File: config.mk
export PLATFORM = ihp-sg13g2
export DESIGN_NAME = usb_data_fifo
export DESIGN_NICKNAME = d
export VERILOG_FILES = /design/src/rtl/usb_data_fifo.sv
export SDC_FILE = /design/constraint.sdc
export NUM_CORES = 1
export LEC_CHECK = 0
export BUFFER_PORTS_ARGS = -buffer_cell sg13g2_buf_2
export CAP_MARGIN = 20
export CORE_MARGIN = 17
export CORE_UTILIZATION = 45
export CTS_BUF_LIST = sg13g2_buf_4
export CTS_CLUSTER_SIZE = 7
export DETAILED_ROUTE_END_ITERATION = 12
export SYNTH_ARGS = -nofsm -noshare
export SYNTH_HDL_FRONTEND = slang
export SYNTH_SLANG_ARGS = --single-unit
File: constraint.sdc
create_clock -name clk -period 4.5 [get_ports clk]
set_clock_uncertainty 0.1 [all_clocks]
set_input_delay 0.45 -clock clk [delete_from_list [all_inputs] [get_ports clk]]
set_output_delay 0.45 -clock clk [all_outputs]
set_load 0.03 [all_outputs]
File: src/rtl/usb_data_fifo.sv
// Byte FIFO between the USB packet engine (1 byte/cycle in) and the AHB-Lite slave (1/2/4 bytes out).
// Latency: a byte pushed at edge t is visible on rd_data/occupancy after t. No stall; rejected ops raise overflow/underflow.
// Build option: define USB_FIFO_ERRFLAG_EN for sticky overflow/underflow registers; otherwise both flags are tied to 0.
module usb_data_fifo #(
    parameter int DEPTH = 64,
    parameter int OCC_W = $clog2(DEPTH) + 1
) (
    input  logic             clk,
    input  logic             n_rst,
    input  logic             wr_en,
    input  logic [7:0]       wr_data,
    input  logic             rd_en,
    input  logic [1:0]       rd_size,
    input  logic             flush,
    input  logic             clear,
    output logic [31:0]      rd_data,
    output logic [OCC_W-1:0] occupancy,
    output logic             empty,
    output logic             full,
    output logic             overflow,
    output logic             underflow
);

    localparam int AW = $clog2(DEPTH);

    logic [7:0]       mem [DEPTH];
    logic [OCC_W-1:0] wr_ptr;
    logic [OCC_W-1:0] rd_ptr;
    logic [OCC_W-1:0] rd_n;
    logic             drop;
    logic             wr_acc;
    logic             rd_acc;

    assign drop      = flush | clear;
    assign occupancy = wr_ptr - rd_ptr;
    assign empty     = (occupancy == '0);
    assign full      = (occupancy == OCC_W'(DEPTH));

    always_comb begin
        rd_n = OCC_W'(4);
        case (rd_size)
            2'd0:    rd_n = OCC_W'(1);
            2'd1:    rd_n = OCC_W'(2);
            default: rd_n = OCC_W'(4);
        endcase
    end

    // Both acceptance tests use pre-edge occupancy, so a same-cycle pop never makes room for a push.
    assign wr_acc = wr_en & ~full & ~drop;
    assign rd_acc = rd_en & (occupancy >= rd_n) & ~drop;

    always_ff @(posedge clk or negedge n_rst) begin
        if (!n_rst) begin
            wr_ptr <= '0;
            rd_ptr <= '0;
        end else if (drop) begin
            wr_ptr <= '0;
            rd_ptr <= '0;
        end else begin
            if (wr_acc) wr_ptr <= wr_ptr + OCC_W'(1);
            if (rd_acc) rd_ptr <= rd_ptr + rd_n;
        end
    end

    always_ff @(posedge clk) begin
        if (wr_acc) mem[wr_ptr[AW-1:0]] <= wr_data;
    end

    // Bytes beyond the current occupancy read as zero, so stale storage never leaks onto the bus.
    always_comb begin
        rd_data = '0;
        for (int k = 0; k < 4; k++) begin
            if (OCC_W'(k) < occupancy)
                rd_data[8*k +: 8] = mem[rd_ptr[AW-1:0] + AW'(k)];
        end
    end

`ifdef USB_FIFO_ERRFLAG_EN
    always_ff @(posedge clk or negedge n_rst) begin
        if (!n_rst) begin
            overflow  <= 1'b0;
            underflow <= 1'b0;
        end else if (drop) begin
            overflow  <= 1'b0;
            underflow <= 1'b0;
        end else begin
            if (wr_en && full)   overflow  <= 1'b1;
            if (rd_en && !rd_acc) underflow <= 1'b1;
        end
    end
`else
    assign overflow  = 1'b0;
    assign underflow = 1'b0;
`endif

endmodule

Word-level counts from Yosys, hierarchy flattened:

Memory sizes are Yosys's and may differ from the RTL's.
Index checks and enable logic that the tools add are counted.

* latch bits: 0
* memory bits (read-only): 0
* bits in registers: 14
* output and inout bits: 43
* memories kept: 1
* memory bits (writable): 512

Memories
* mem: words 64, bits a word 8, rd ports 4, clocked after memory_dff 0, write ports 1, RTL line 26 `logic [7:0] mem [DEPTH];`

* bitwise logic cells: 7
* mux-type cells: 11
* shift-type cells: 0
* div/mod/pow operators: 0
* $mul: 0
* magnitude comparators: 5
* add/subtract/negate cells: 6
* reduce and logical (&&, ||, !) cells: 4
* eq/ne operators: 2

Operator list (count)
* $mux 8: 4
* $mux 7: 4
* $lt 1x7->1 const A: 2
* $lt 2x7->1 const A: 2
* $add 6x2->6 const B: 2
* $add 7x1->7 const B: 1
* $add 7x7->7: 1
* $eq 7x7->1 const B: 1
* $ge 7x7->1: 1
* $logic_not 7->1: 1
* $sub 7x7->7: 1
* $add 6x1->6 const B: 1
* $pmux 3 s2: 1
* $and 1x1->1: 4
* $reduce_bool 2->1: 2
* $eq 2x1->1 const B: 1
* $logic_not 2->1: 1
* $mux 1: 2
* $not 1->1: 2
* $or 1x1->1: 1

Depth between registers and ports, before layout:

Gate-level depths: netlist of run 1.

* depth after elaboration: 7
* gate-level depth with buffers: 15

Least setup slack after synthesis of run 1:

Ideal clock, no wire load.

* path type: register to output
* start point: register rd_ptr[0]
* end point: output port rd_data[10]
* data required time: 3950 ps
* setup slack: 2046 ps
* path buffers: 5
* arrival: 1904 ps
* cell stages (with the launch flop): 14
* cell sequence: dfrbpq_1 buf_8 nor2b_2 a221oi_1 buf_4 o21ai_1 a221oi_1 buf_1 a21oi_2 nor2b_1 buf_2 nor2b_1 buf_1 nor4_1

* word-level cells in the longest chain between the ends: 3
* elaborated cells between the ends (all ways): 5

Ends and longest elaborated chain
* from (decl): RTL line 28 `logic [OCC_W-1:0] rd_ptr;`
* from (signal assigned): RTL line 61 `if (rd_acc) rd_ptr <= rd_ptr + rd_n;`
* $sub 7x7->7: RTL line 35 `assign occupancy = wr_ptr - rd_ptr;`
* net occupancy[5]: RTL line 17 `output logic [OCC_W-1:0] occupancy,`
* $lt 1x7->1: RTL line 73 `if (OCC_W'(k) < occupancy)`
* $mux 8: RTL line 73
* to (decl): RTL line 16 `output logic [31:0] rd_data,`

The timed path passes the listed nets, and every way through them passes these cells.

Final worst setup path of run 1:

* start point: register rd_ptr[2]
* end point: output port rd_data[11]

* word-level cells in the longest chain between the ends: 3
* elaborated cells between the ends (all ways): 5

Ends and longest elaborated chain (RTL line)
* $add 6x1->6 or $sub 7x7->7 (tied branches): 74, 35
* $mem_v2 64x8 or $lt 1x7->1 (tied branches)
* $mux 8 *: 73

Every way passes the cells marked *; elsewhere a longest branch is shown, timed or not.

==> reports/metrics.cfg, run 1 <==
[sta]
report.final.slew_viol_count=0
final.setup.tns_ns=0
slew_headroom_pct=57.6
drv_fanout=1
worstMarginPinSlew_ns=1.06
fmax_ghz=0.230
rsz0062_at_grt=yes
fin_crit_ns=4.35
finalSetupViolCount=0
period_share_pct=96.6
finalHoldViolations=0

[worst_setup_path]
crit_top_cell=buf_2
crit_fanout=8
cp.required_ns=3.95
crit_family=buffers and inverters
crit_type=reg -> out
cpMaxStageDelayCell=xnor2_1
crit_chain=buf_2 -> buf_2 -> nand2_1 -> nor2_1 -> xnor2_1 -> buf_2 -> o21ai_1 -> o21ai_1 -> a21oi_1 -> o21ai_1 -> a21oi_1 -> buf_2
slowest_delay_ns=0.60
end_kind=primary output
cp_num_buf_inv=4
critPathArrivalTime_ns=3.80
cp-start-kind=flop

[clocking]
tritoncts=done
h-tree-depth=4
clk_pin_slew_ns=0.05
cts-buffers-inserted=112
clock_latency_ns=0.56
clock-sinks=526
root_buffer=buf_4
clk_path_buf_depth=3

[floorplanning]
row_count=105
die_area_mm2=0.190
tapCellCount=0
core_mm2=0.159
die_height_um=436
die_x_um=436
start_util_pct=45.7
io_pins=59

[final_layout]
fin_area_mm2=0.0777
fin_util_pct=48.7
areaGrowthSynthToFinish_pct=6.65
drive_above_1_share_pct=5.15
diodes=0
regArea_mm2=0.0258
final_nets=4989
fill_cells=9252
multi_input_area_mm2=0.0406

[route]
drt-initial-drc-count=4901
antenna_left=0
drt_drc_violations_left=0
wl_um=252000
wire_per_inst_um=50.2
avgViaCountPerCell=7.79
dr.pass1.iters=5
vias=39174

[synth]
synthDistinctLibCells=40
ys_ff_latch=526
ys_seq_area_share_pct=35.4
yosysTopAreaCell=dfrbpq_1
syn_area_mm2=0.0728
yosysWarnings=1
syn_avg_cell_area_um2=16.9
synth-main-ff-cell=dfrbpq_1
synthCells=4297
synth.area.top_cells=dfrbpq_1 35%, mux2_1 20%, mux4_1 8.8%
netlist.area_leader.share_pct=35.4

[run_status]
violations=fanout limit
status=finished with violations

[global_route]
grt_pass1_wl_um=341000
busiest_layer=Metal2
grt_usage_pct=16.7
use_metal2_pct=34.2
antenna_found_initial=1
grt_use_metal3_pct=27.6
grt_max_degree=17
grt_overflow_total=0
grt_pass1_vias=36441
grtUsagemetal4_pct=3.99

[power]
ir_worst_vdd_mv=2.77
powerDensity_mw_per_mm2=118
fin_total_pwr_mw=9.15
leakage_nw=5430

[place]
placed_area_mm2=0.0753
place_hpwl_um=202000
port_buffers=56
gp_congestion=0.699

[flow_run]
cap_violations=0

[worst_hold_path]
min_path_type=in -> reg

==> power by group <==
part / switching [mW] / internal [mW]
Clock: 1.28 / 0.981
Sequential: 0.0396 / 6.35
Combinational: 0.314 / 0.177
==> kinds of logic (layout without fill, tap and decap cells) <==
| logic type | Yosys count | in the layout | share of synthesized area, % |
|---|---|---|---|
| and+or+nand+nor | 1217 | 1217 | 14.2 |
| DFF | 526 | 526 | 35.4 |
| buffers and inverters | 678 | 899 | 8.84 |
| other | 2 | 514 | 0.0199 |
| xor gates and xnor gates | 40 | 40 | 0.797 |
| muxes | 970 | 970 | 28.8 |
| AOI/OAI and AO/OA | 864 | 864 | 11.9 |
==> layout make-up <==
| class | count | area share, % |
|---|---|---|
| Clock inverter | 58 | 0.512 |
| Sequential cell | 526 | 33.2 |
| Tie cell | 514 | 4.80 |
| Multi-Input combinational cell | 3091 | 52.3 |
| Inverter | 60 | 0.432 |
| Timing Repair Buffer | 668 | 6.67 |
| Clock buffer | 113 | 2.11 |
==> repair_timing <==
action / CTS / global route
endpoints found under the hold margin: 12 / 6
setup buffers: 0 / 16
setup endpoints to repair: 0 / 5
gates resized for setup: 0 / 2
hold buffers: 4 / 4
==> layer usage <==
metal | up-vias | wire (um) | share of wire, %
Metal1 | 16848 | - | -
Metal2 | 18195 | 94000 | 37
Metal3 | 3602 | 113000 | 45
Metal4 | 529 | 36000 | 14
Metal5 | - | 9790 | 3.9
==> worst reg2reg max path, stage delays in order (launching register included) <==
cell	delay [ns]
dfrbpq_1	0.28
buf_1	0.25
nand2b_1	0.48
nor3_1	0.13
mux2_1	0.14
o21ai_1	0.16
a21oi_2	0.10
nand3_1	0.14
buf_2	0.19
buf_1	0.18
buf_1	0.18
nand3_1	0.84
mux2_1	0.31
==> flip-flops by register name (all words and copies together), names as in the netlist <==
signal,flops
mem,512
rd_ptr,7
wr_ptr,7
==> metrics by stage <==
stage          instances  hold slack, ns  setup WS [ns]
2_1_floorplan       4809           0.199           2.05
3_3_place_gp        4835           0.211          0.780
3_5_place_dp        4835           0.211          0.708
4_1_cts             5010        0.000864         0.0681
5_1_grt             5030          0.0245        -0.0344
6_report            5030           0.100          0.152
==> cell usage in the layout, fill, tap and decap left out, drive strengths merged, types with 35 or more instances in the layout <==
master / count
a22oi: 87
tiehi: 512
and2: 92
or2: 51
mux2: 802
mux4: 168
a21oi: 268
nor2b: 35
nor2: 282
nand3: 165
dfrbpq: 526
inv: 118
o21ai: 376
nor3: 98
nand4: 37
nand2: 282
buf: 773
a221oi: 109
nand2b: 100
==> cell usage after synthesis (all sizes together), types with 29 or more instances <==
cell    count
mux4      168
inv        60
mux2      802
buf       618
a22oi      87
nor2b      35
nand2     282
a21oi     268
nor2      282
nand2b    100
nor4       29
and2       92
dfrbpq    526
or2        51
a221oi    109
nor3       98
nand3     165
xnor2      32
nand4      37
o21ai     376
==> worst paths after layout <==
kind	endpoint	slack [ns]	start	depth (start not counted)
min in group asynchronous	wr_ptr[5]	0.41	n_rst	2
worst min register to register	mem[44][0]	0.22	mem[44][0]	1
worst min-delay path	rd_ptr[6]	0.10	clear	3
max in group asynchronous	rd_ptr[0]	3.56	n_rst	3
worst max-delay path	rd_data[11]	0.15	rd_ptr[2]	12
worst max register to register	mem[35][6]	0.90	rd_ptr[3]	12
No activity file was read; power rests on OpenSTA's default activity.
==> inputs of run 2 (changes only) <==
Settings changed: BUFFER_PORTS_ARGS -buffer_cell sg13g2_buf_2 to not set, DONT_BUFFER_PORTS set to 1.
==> run 2 against run 1 <==
  * The flow finishes with violations (hold timing, fanout limit)
  * Combinational power is 1% higher
  * Fmax is 0.86% higher
  * Setup slack better by 0.037 ns
  * Register-to-register slack worse by 0.10 ns
  * Largest cell class unchanged
  * Largest power group unchanged
  * Highest routed layer unchanged
==> reports/metrics.cfg, run 2 (synthesis gave the netlist of run 1 again) <==
[run_status]
status=finished with violations
violations=hold timing, fanout limit

[clocking]
clk_pin_slew_ns=0.05
clock_latency_ns=0.61
cts-buffers-inserted=113
root_buffer=buf_4
tritoncts=done
clk_path_buf_depth=3
clock-sinks=526
h-tree-depth=4

[worst_setup_path]
cp.required_ns=3.95
critPathLaunch=rd_ptr[3]
r2r_end=mem[0][5]
cp_num_buf_inv=5
crit_type=reg -> out
r2r_slack_ns=0.80
end_kind=primary output
cp.depth=12
cp-start-kind=flop
cpMaxStageDelayCell=xor2_1
crit_fanout=8
cp-endpoint=rd_data[29]
slowest_delay_ns=0.56
rr_worst_depth=13
crit_chain=buf_1 -> buf_1 -> xor2_1 -> buf_2 -> buf_1 -> nand2_1 -> nand3_1 -> nand4_1 -> a22oi_1 -> a221oi_1 -> a21oi_1 -> buf_1
rr_startpoint=rd_ptr[2]
critPathArrivalTime_ns=3.76
crit_top_cell=buf_1
crit_family=buffers and inverters

[global_route]
antenna_found_initial=3
grt_overflow_total=0
busiest_layer=Metal2
use_metal2_pct=34.2
grt_pass1_vias=35933
grt_max_degree=59
grt_use_metal3_pct=27.4
grt_usage_pct=16.4
grt_pass1_wl_um=336000
grtUsagemetal4_pct=3.50

[sta]
hold_slack_ns=-0.0412
drv_fanout=10
finalSetupViolCount=0
timing.final.ws_setup_ns=0.189
report.final.slew_viol_count=0
fmax_ghz=0.232
finalHoldViolations=51
fin_crit_ns=4.31
final.setup.tns_ns=0
rsz0062_at_grt=no
period_share_pct=95.8
slew_headroom_pct=57.2
worstMarginPinSlew_ns=1.07

[route]
dr.pass1.iters=6
drt_drc_violations_left=0
drt-initial-drc-count=5482
wl_um=255000
metal2_length_um=95200
antenna_left=0
vias=39414
wire_per_inst_um=50.2
dr_wl_metal4_um=36100
avgViaCountPerCell=7.76
route.metal3.wl_um=115000

[final_layout]
drive_above_1_share_pct=4.54
fin_util_pct=49.1
areaGrowthSynthToFinish_pct=7.44
fin_area_mm2=0.0782
final_cell_mix=802 x mux2_1, 526 x dfrbpq_1, 512 x tiehi
final_nets=4935
fill_cells=9257
largest_register_ffs=512
layout_commonest_cell=mux2_1
final_cells=5082

[place]
gp_congestion=0.690
placed_area_mm2=0.0743
place_inst=4711
place_hpwl_um=195000
pre_cts_ws_ns=0.753
port_buffers=0

[floorplanning]
tapCellCount=0
row_count=105
die_area_mm2=0.190
die_height_um=436
core_mm2=0.159
io_pins=59
die_x_um=436
start_util_pct=45.7

[power]
ir_worst_vdd_mv=4.64
leakage_nw=5400
powerDensity_mw_per_mm2=117
fin_total_pwr_mw=9.18

[flow_run]
cap_violations=0

[worst_hold_path]
min_path_type=in -> reg

[run 2: worst min-delay path by stage]
stage / startpoint / cells after the start / end
floorplan: mem[15][6] / 1 / mem[15][6]
global placement: mem[15][6] / 1 / mem[15][6]
detailed placement: mem[16][0] / 1 / mem[16][0]
CTS: wr_data[4] / 1 / mem[52][4]
global route: rd_size[1] / 5 / rd_ptr[6]
finish: wr_data[4] / 1 / mem[45][4]
[run 2: final cells by class]
type	instances	area (um^2)	area share [%]
clock inverter	66	455	0.582
inverter	60	336	0.429
clock buffer	113	1640	2.10
timing repair buffer	613	5150	6.59
tie	514	3730	4.77
multi-input combinational	3091	40600	51.9
antenna	99	539	0.689
sequential	526	25800	32.9
[run 2: repair_timing]
item                                   in CTS  in global routing
endpoints found under the hold margin     139                114
setup buffers                               0                 19
resized for setup                           0                 10
hold buffers                               21                 31
setup endpoints to repair                   0                 18
[run 2: where the power goes]
part           switching (mW)  internal, mW  total [mW]
registers              0.0377          6.35        6.38
clock network            1.30         0.992        2.30
logic                   0.311         0.186       0.498
[run 2: per-layer routing]
layer | vias to the layer above | part of all wire, %
Metal5 | - | 3.5
Metal1 | 16877 | -
Metal3 | 3662 | 45
Metal2 | 18308 | 37
Metal4 | 567 | 14
==> inputs of run 3 (changes only) <==
Settings changed: RECOVER_POWER set to 100.
==> run 3 against run 2 <==
  * The flow still finishes with violations (hold timing, fanout limit)
  * Fmax about the same
  * Via count increased by 0.20%
  * Count of clock-buffer cells in the layout unchanged
  * Highest routed layer unchanged
  * Cell count rose by 1.6%
  * Core utilization up 0.25 points
  * Cell area up 0.52%
  * Hold slack got worse by 0.0086 ns
  * Critical path depth decreased by 1
  * Combinational power is essentially flat
  * Wire length hardly changed
  * Sequential share of layout area is 0.17 points lower
  * Setup slack worse by 0.0034 ns
==> reports/metrics.cfg, run 3 (synthesis gave the netlist of run 1 again) <==
[worst_setup_path]
cp-start-kind=flop
r2r_slack_ns=0.68
crit_chain=buf_1 -> buf_2 -> buf_1 -> and2_2 -> xnor2_1 -> a22oi_1 -> buf_1 -> a221oi_1 -> a22oi_1 -> a221oi_1 -> buf_1
critPathArrivalTime_ns=3.76
crit_family=compound AO/OA/AOI/OAI gates
end_kind=primary output
crit_top_cell=buf_1
cp.required_ns=3.95
cp_num_buf_inv=5
crit_type=reg -> out
crit_fanout=8
cpMaxStageDelayCell=xnor2_1
slowest_delay_ns=0.43

[route]
vias=39493
dr.pass1.iters=5
wl_um=255000
drt_drc_violations_left=0
drt-initial-drc-count=5538
wire_per_inst_um=49.4
metal2_length_um=95800
antenna_left=0
dr_wl_metal4_um=35500
route.metal3.wl_um=114000
avgViaCountPerCell=7.65

[sta]
finalSetupViolCount=0
rsz0062_at_grt=no
hold_slack_ns=-0.0497
drv_fanout=10
report.final.slew_viol_count=0
finalHoldViolations=31
slew_headroom_pct=56.8
period_share_pct=95.9
fmax_ghz=0.232
final.setup.tns_ns=0
fin_crit_ns=4.31
worstMarginPinSlew_ns=1.08

[floorplanning]
die_height_um=436
row_count=105
core_mm2=0.159
tapCellCount=0
start_util_pct=45.7
die_area_mm2=0.190
die_x_um=436
io_pins=59

[final_layout]
drive_above_1_share_pct=4.21
final_cell_mix=802 x mux2_1, 526 x dfrbpq_1, 512 x tiehi
areaGrowthSynthToFinish_pct=8.00
final_nets=4935
fin_util_pct=49.3
layout_commonest_cell=mux2_1
final_cells=5165
largest_register_ffs=512

[global_route]
grt_max_degree=59
grt_pass1_vias=35933
grt_usage_pct=16.4
antenna_found_initial=3
grt_overflow_total=0
grt_pass1_wl_um=336000

[clocking]
clock-sinks=526
cts-buffers-inserted=113
tritoncts=done
root_buffer=buf_4
clk_pin_slew_ns=0.05
clock_latency_ns=0.61
clk_path_buf_depth=3
h-tree-depth=4

[place]
gp_congestion=0.690
place_hpwl_um=195000
port_buffers=0
place_inst=4711

[run_status]
status=finished with violations
violations=hold timing, fanout limit

[power]
powerDensity_mw_per_mm2=117
ir_worst_vdd_mv=4.60
leakage_nw=5370
fin_total_pwr_mw=9.18

[worst_hold_path]
min_path_type=in -> reg

[flow_run]
cap_violations=0

## run 3: final timing paths
path	start	end	cells past startpoint
max in group asynchronous	n_rst	wr_ptr[6]	3
hold / removal	wr_data[4]	mem[45][4]	1
setup reg to reg	rd_ptr[0]	mem[0][5]	14
min in group asynchronous	n_rst	rd_ptr[1]	2
hold reg to reg	mem[6][2]	mem[6][2]	1
setup / recovery	rd_ptr[2]	rd_data[30]	11
## run 3: worst register-to-register path, stage delays in order, from the launching register on
cell           delay (ns)
dfrbpq_1             0.26
buf_2                0.22
nor2b_1              0.25
a221oi_1             0.15
buf_1                0.18
or2_1                0.14
a221oi_1             0.14
buf_1                0.21
a21oi_1              0.09
nand3_1              0.27
buf_1                0.32
buf_1                0.16
nand3_1              0.54
mux2_1               0.26
dlygate4sd3_1        0.38
## run 3: layout make-up
| type | count | area (um^2) |
|---|---|---|
| Antenna cell | 182 | 991 |
| Clock buffer | 113 | 1640 |
| Tie cell | 514 | 3730 |
| Fill cell | 9249 | 80800 |
| Sequential cell | 526 | 25800 |
| Timing Repair Buffer | 613 | 5140 |
| Inverter | 60 | 330 |
| Multi-Input combinational cell | 3091 | 40600 |
| Clock inverter | 66 | 455 |
## run 3: timing repair
action | 4_1_cts | 5_1_grt
endpoints found under the setup margin | 0 | 18
hold buffers | 21 | 31
hold endpoints to repair | 139 | 114
resized for setup | 0 | 10
setup buffers | 0 | 19
## run 3: per-layer routing
| metal | global-route usage, % | up-vias | part of all wire [%] |
|---|---|---|---|
| Metal4 | 3.50 | 603 | 14 |
| Metal2 | 34.2 | 18338 | 38 |
| Metal5 | 1.38 | - | 3.8 |
| Metal3 | 27.4 | 3589 | 45 |
| Metal1 | - | 16963 | - |
## run 3: power by group
group | total (mW) | switching (mW) | internal, mW
logic | 0.496 | 0.310 | 0.186
clock network | 2.30 | 1.30 | 0.992
registers | 6.38 | 0.0382 | 6.34
## run 3: stage by stage
stage,hold WS (ns),setup WS (ns),instance area (um^2)
3_5_place_dp,0.212,0.753,74300
3_3_place_gp,0.210,0.747,74300
4_1_cts,0.00347,0.101,76800
5_1_grt,0.0177,0.00528,77600
2_1_floorplan,0.199,2.05,76500
6_report,-0.0497,0.186,78600
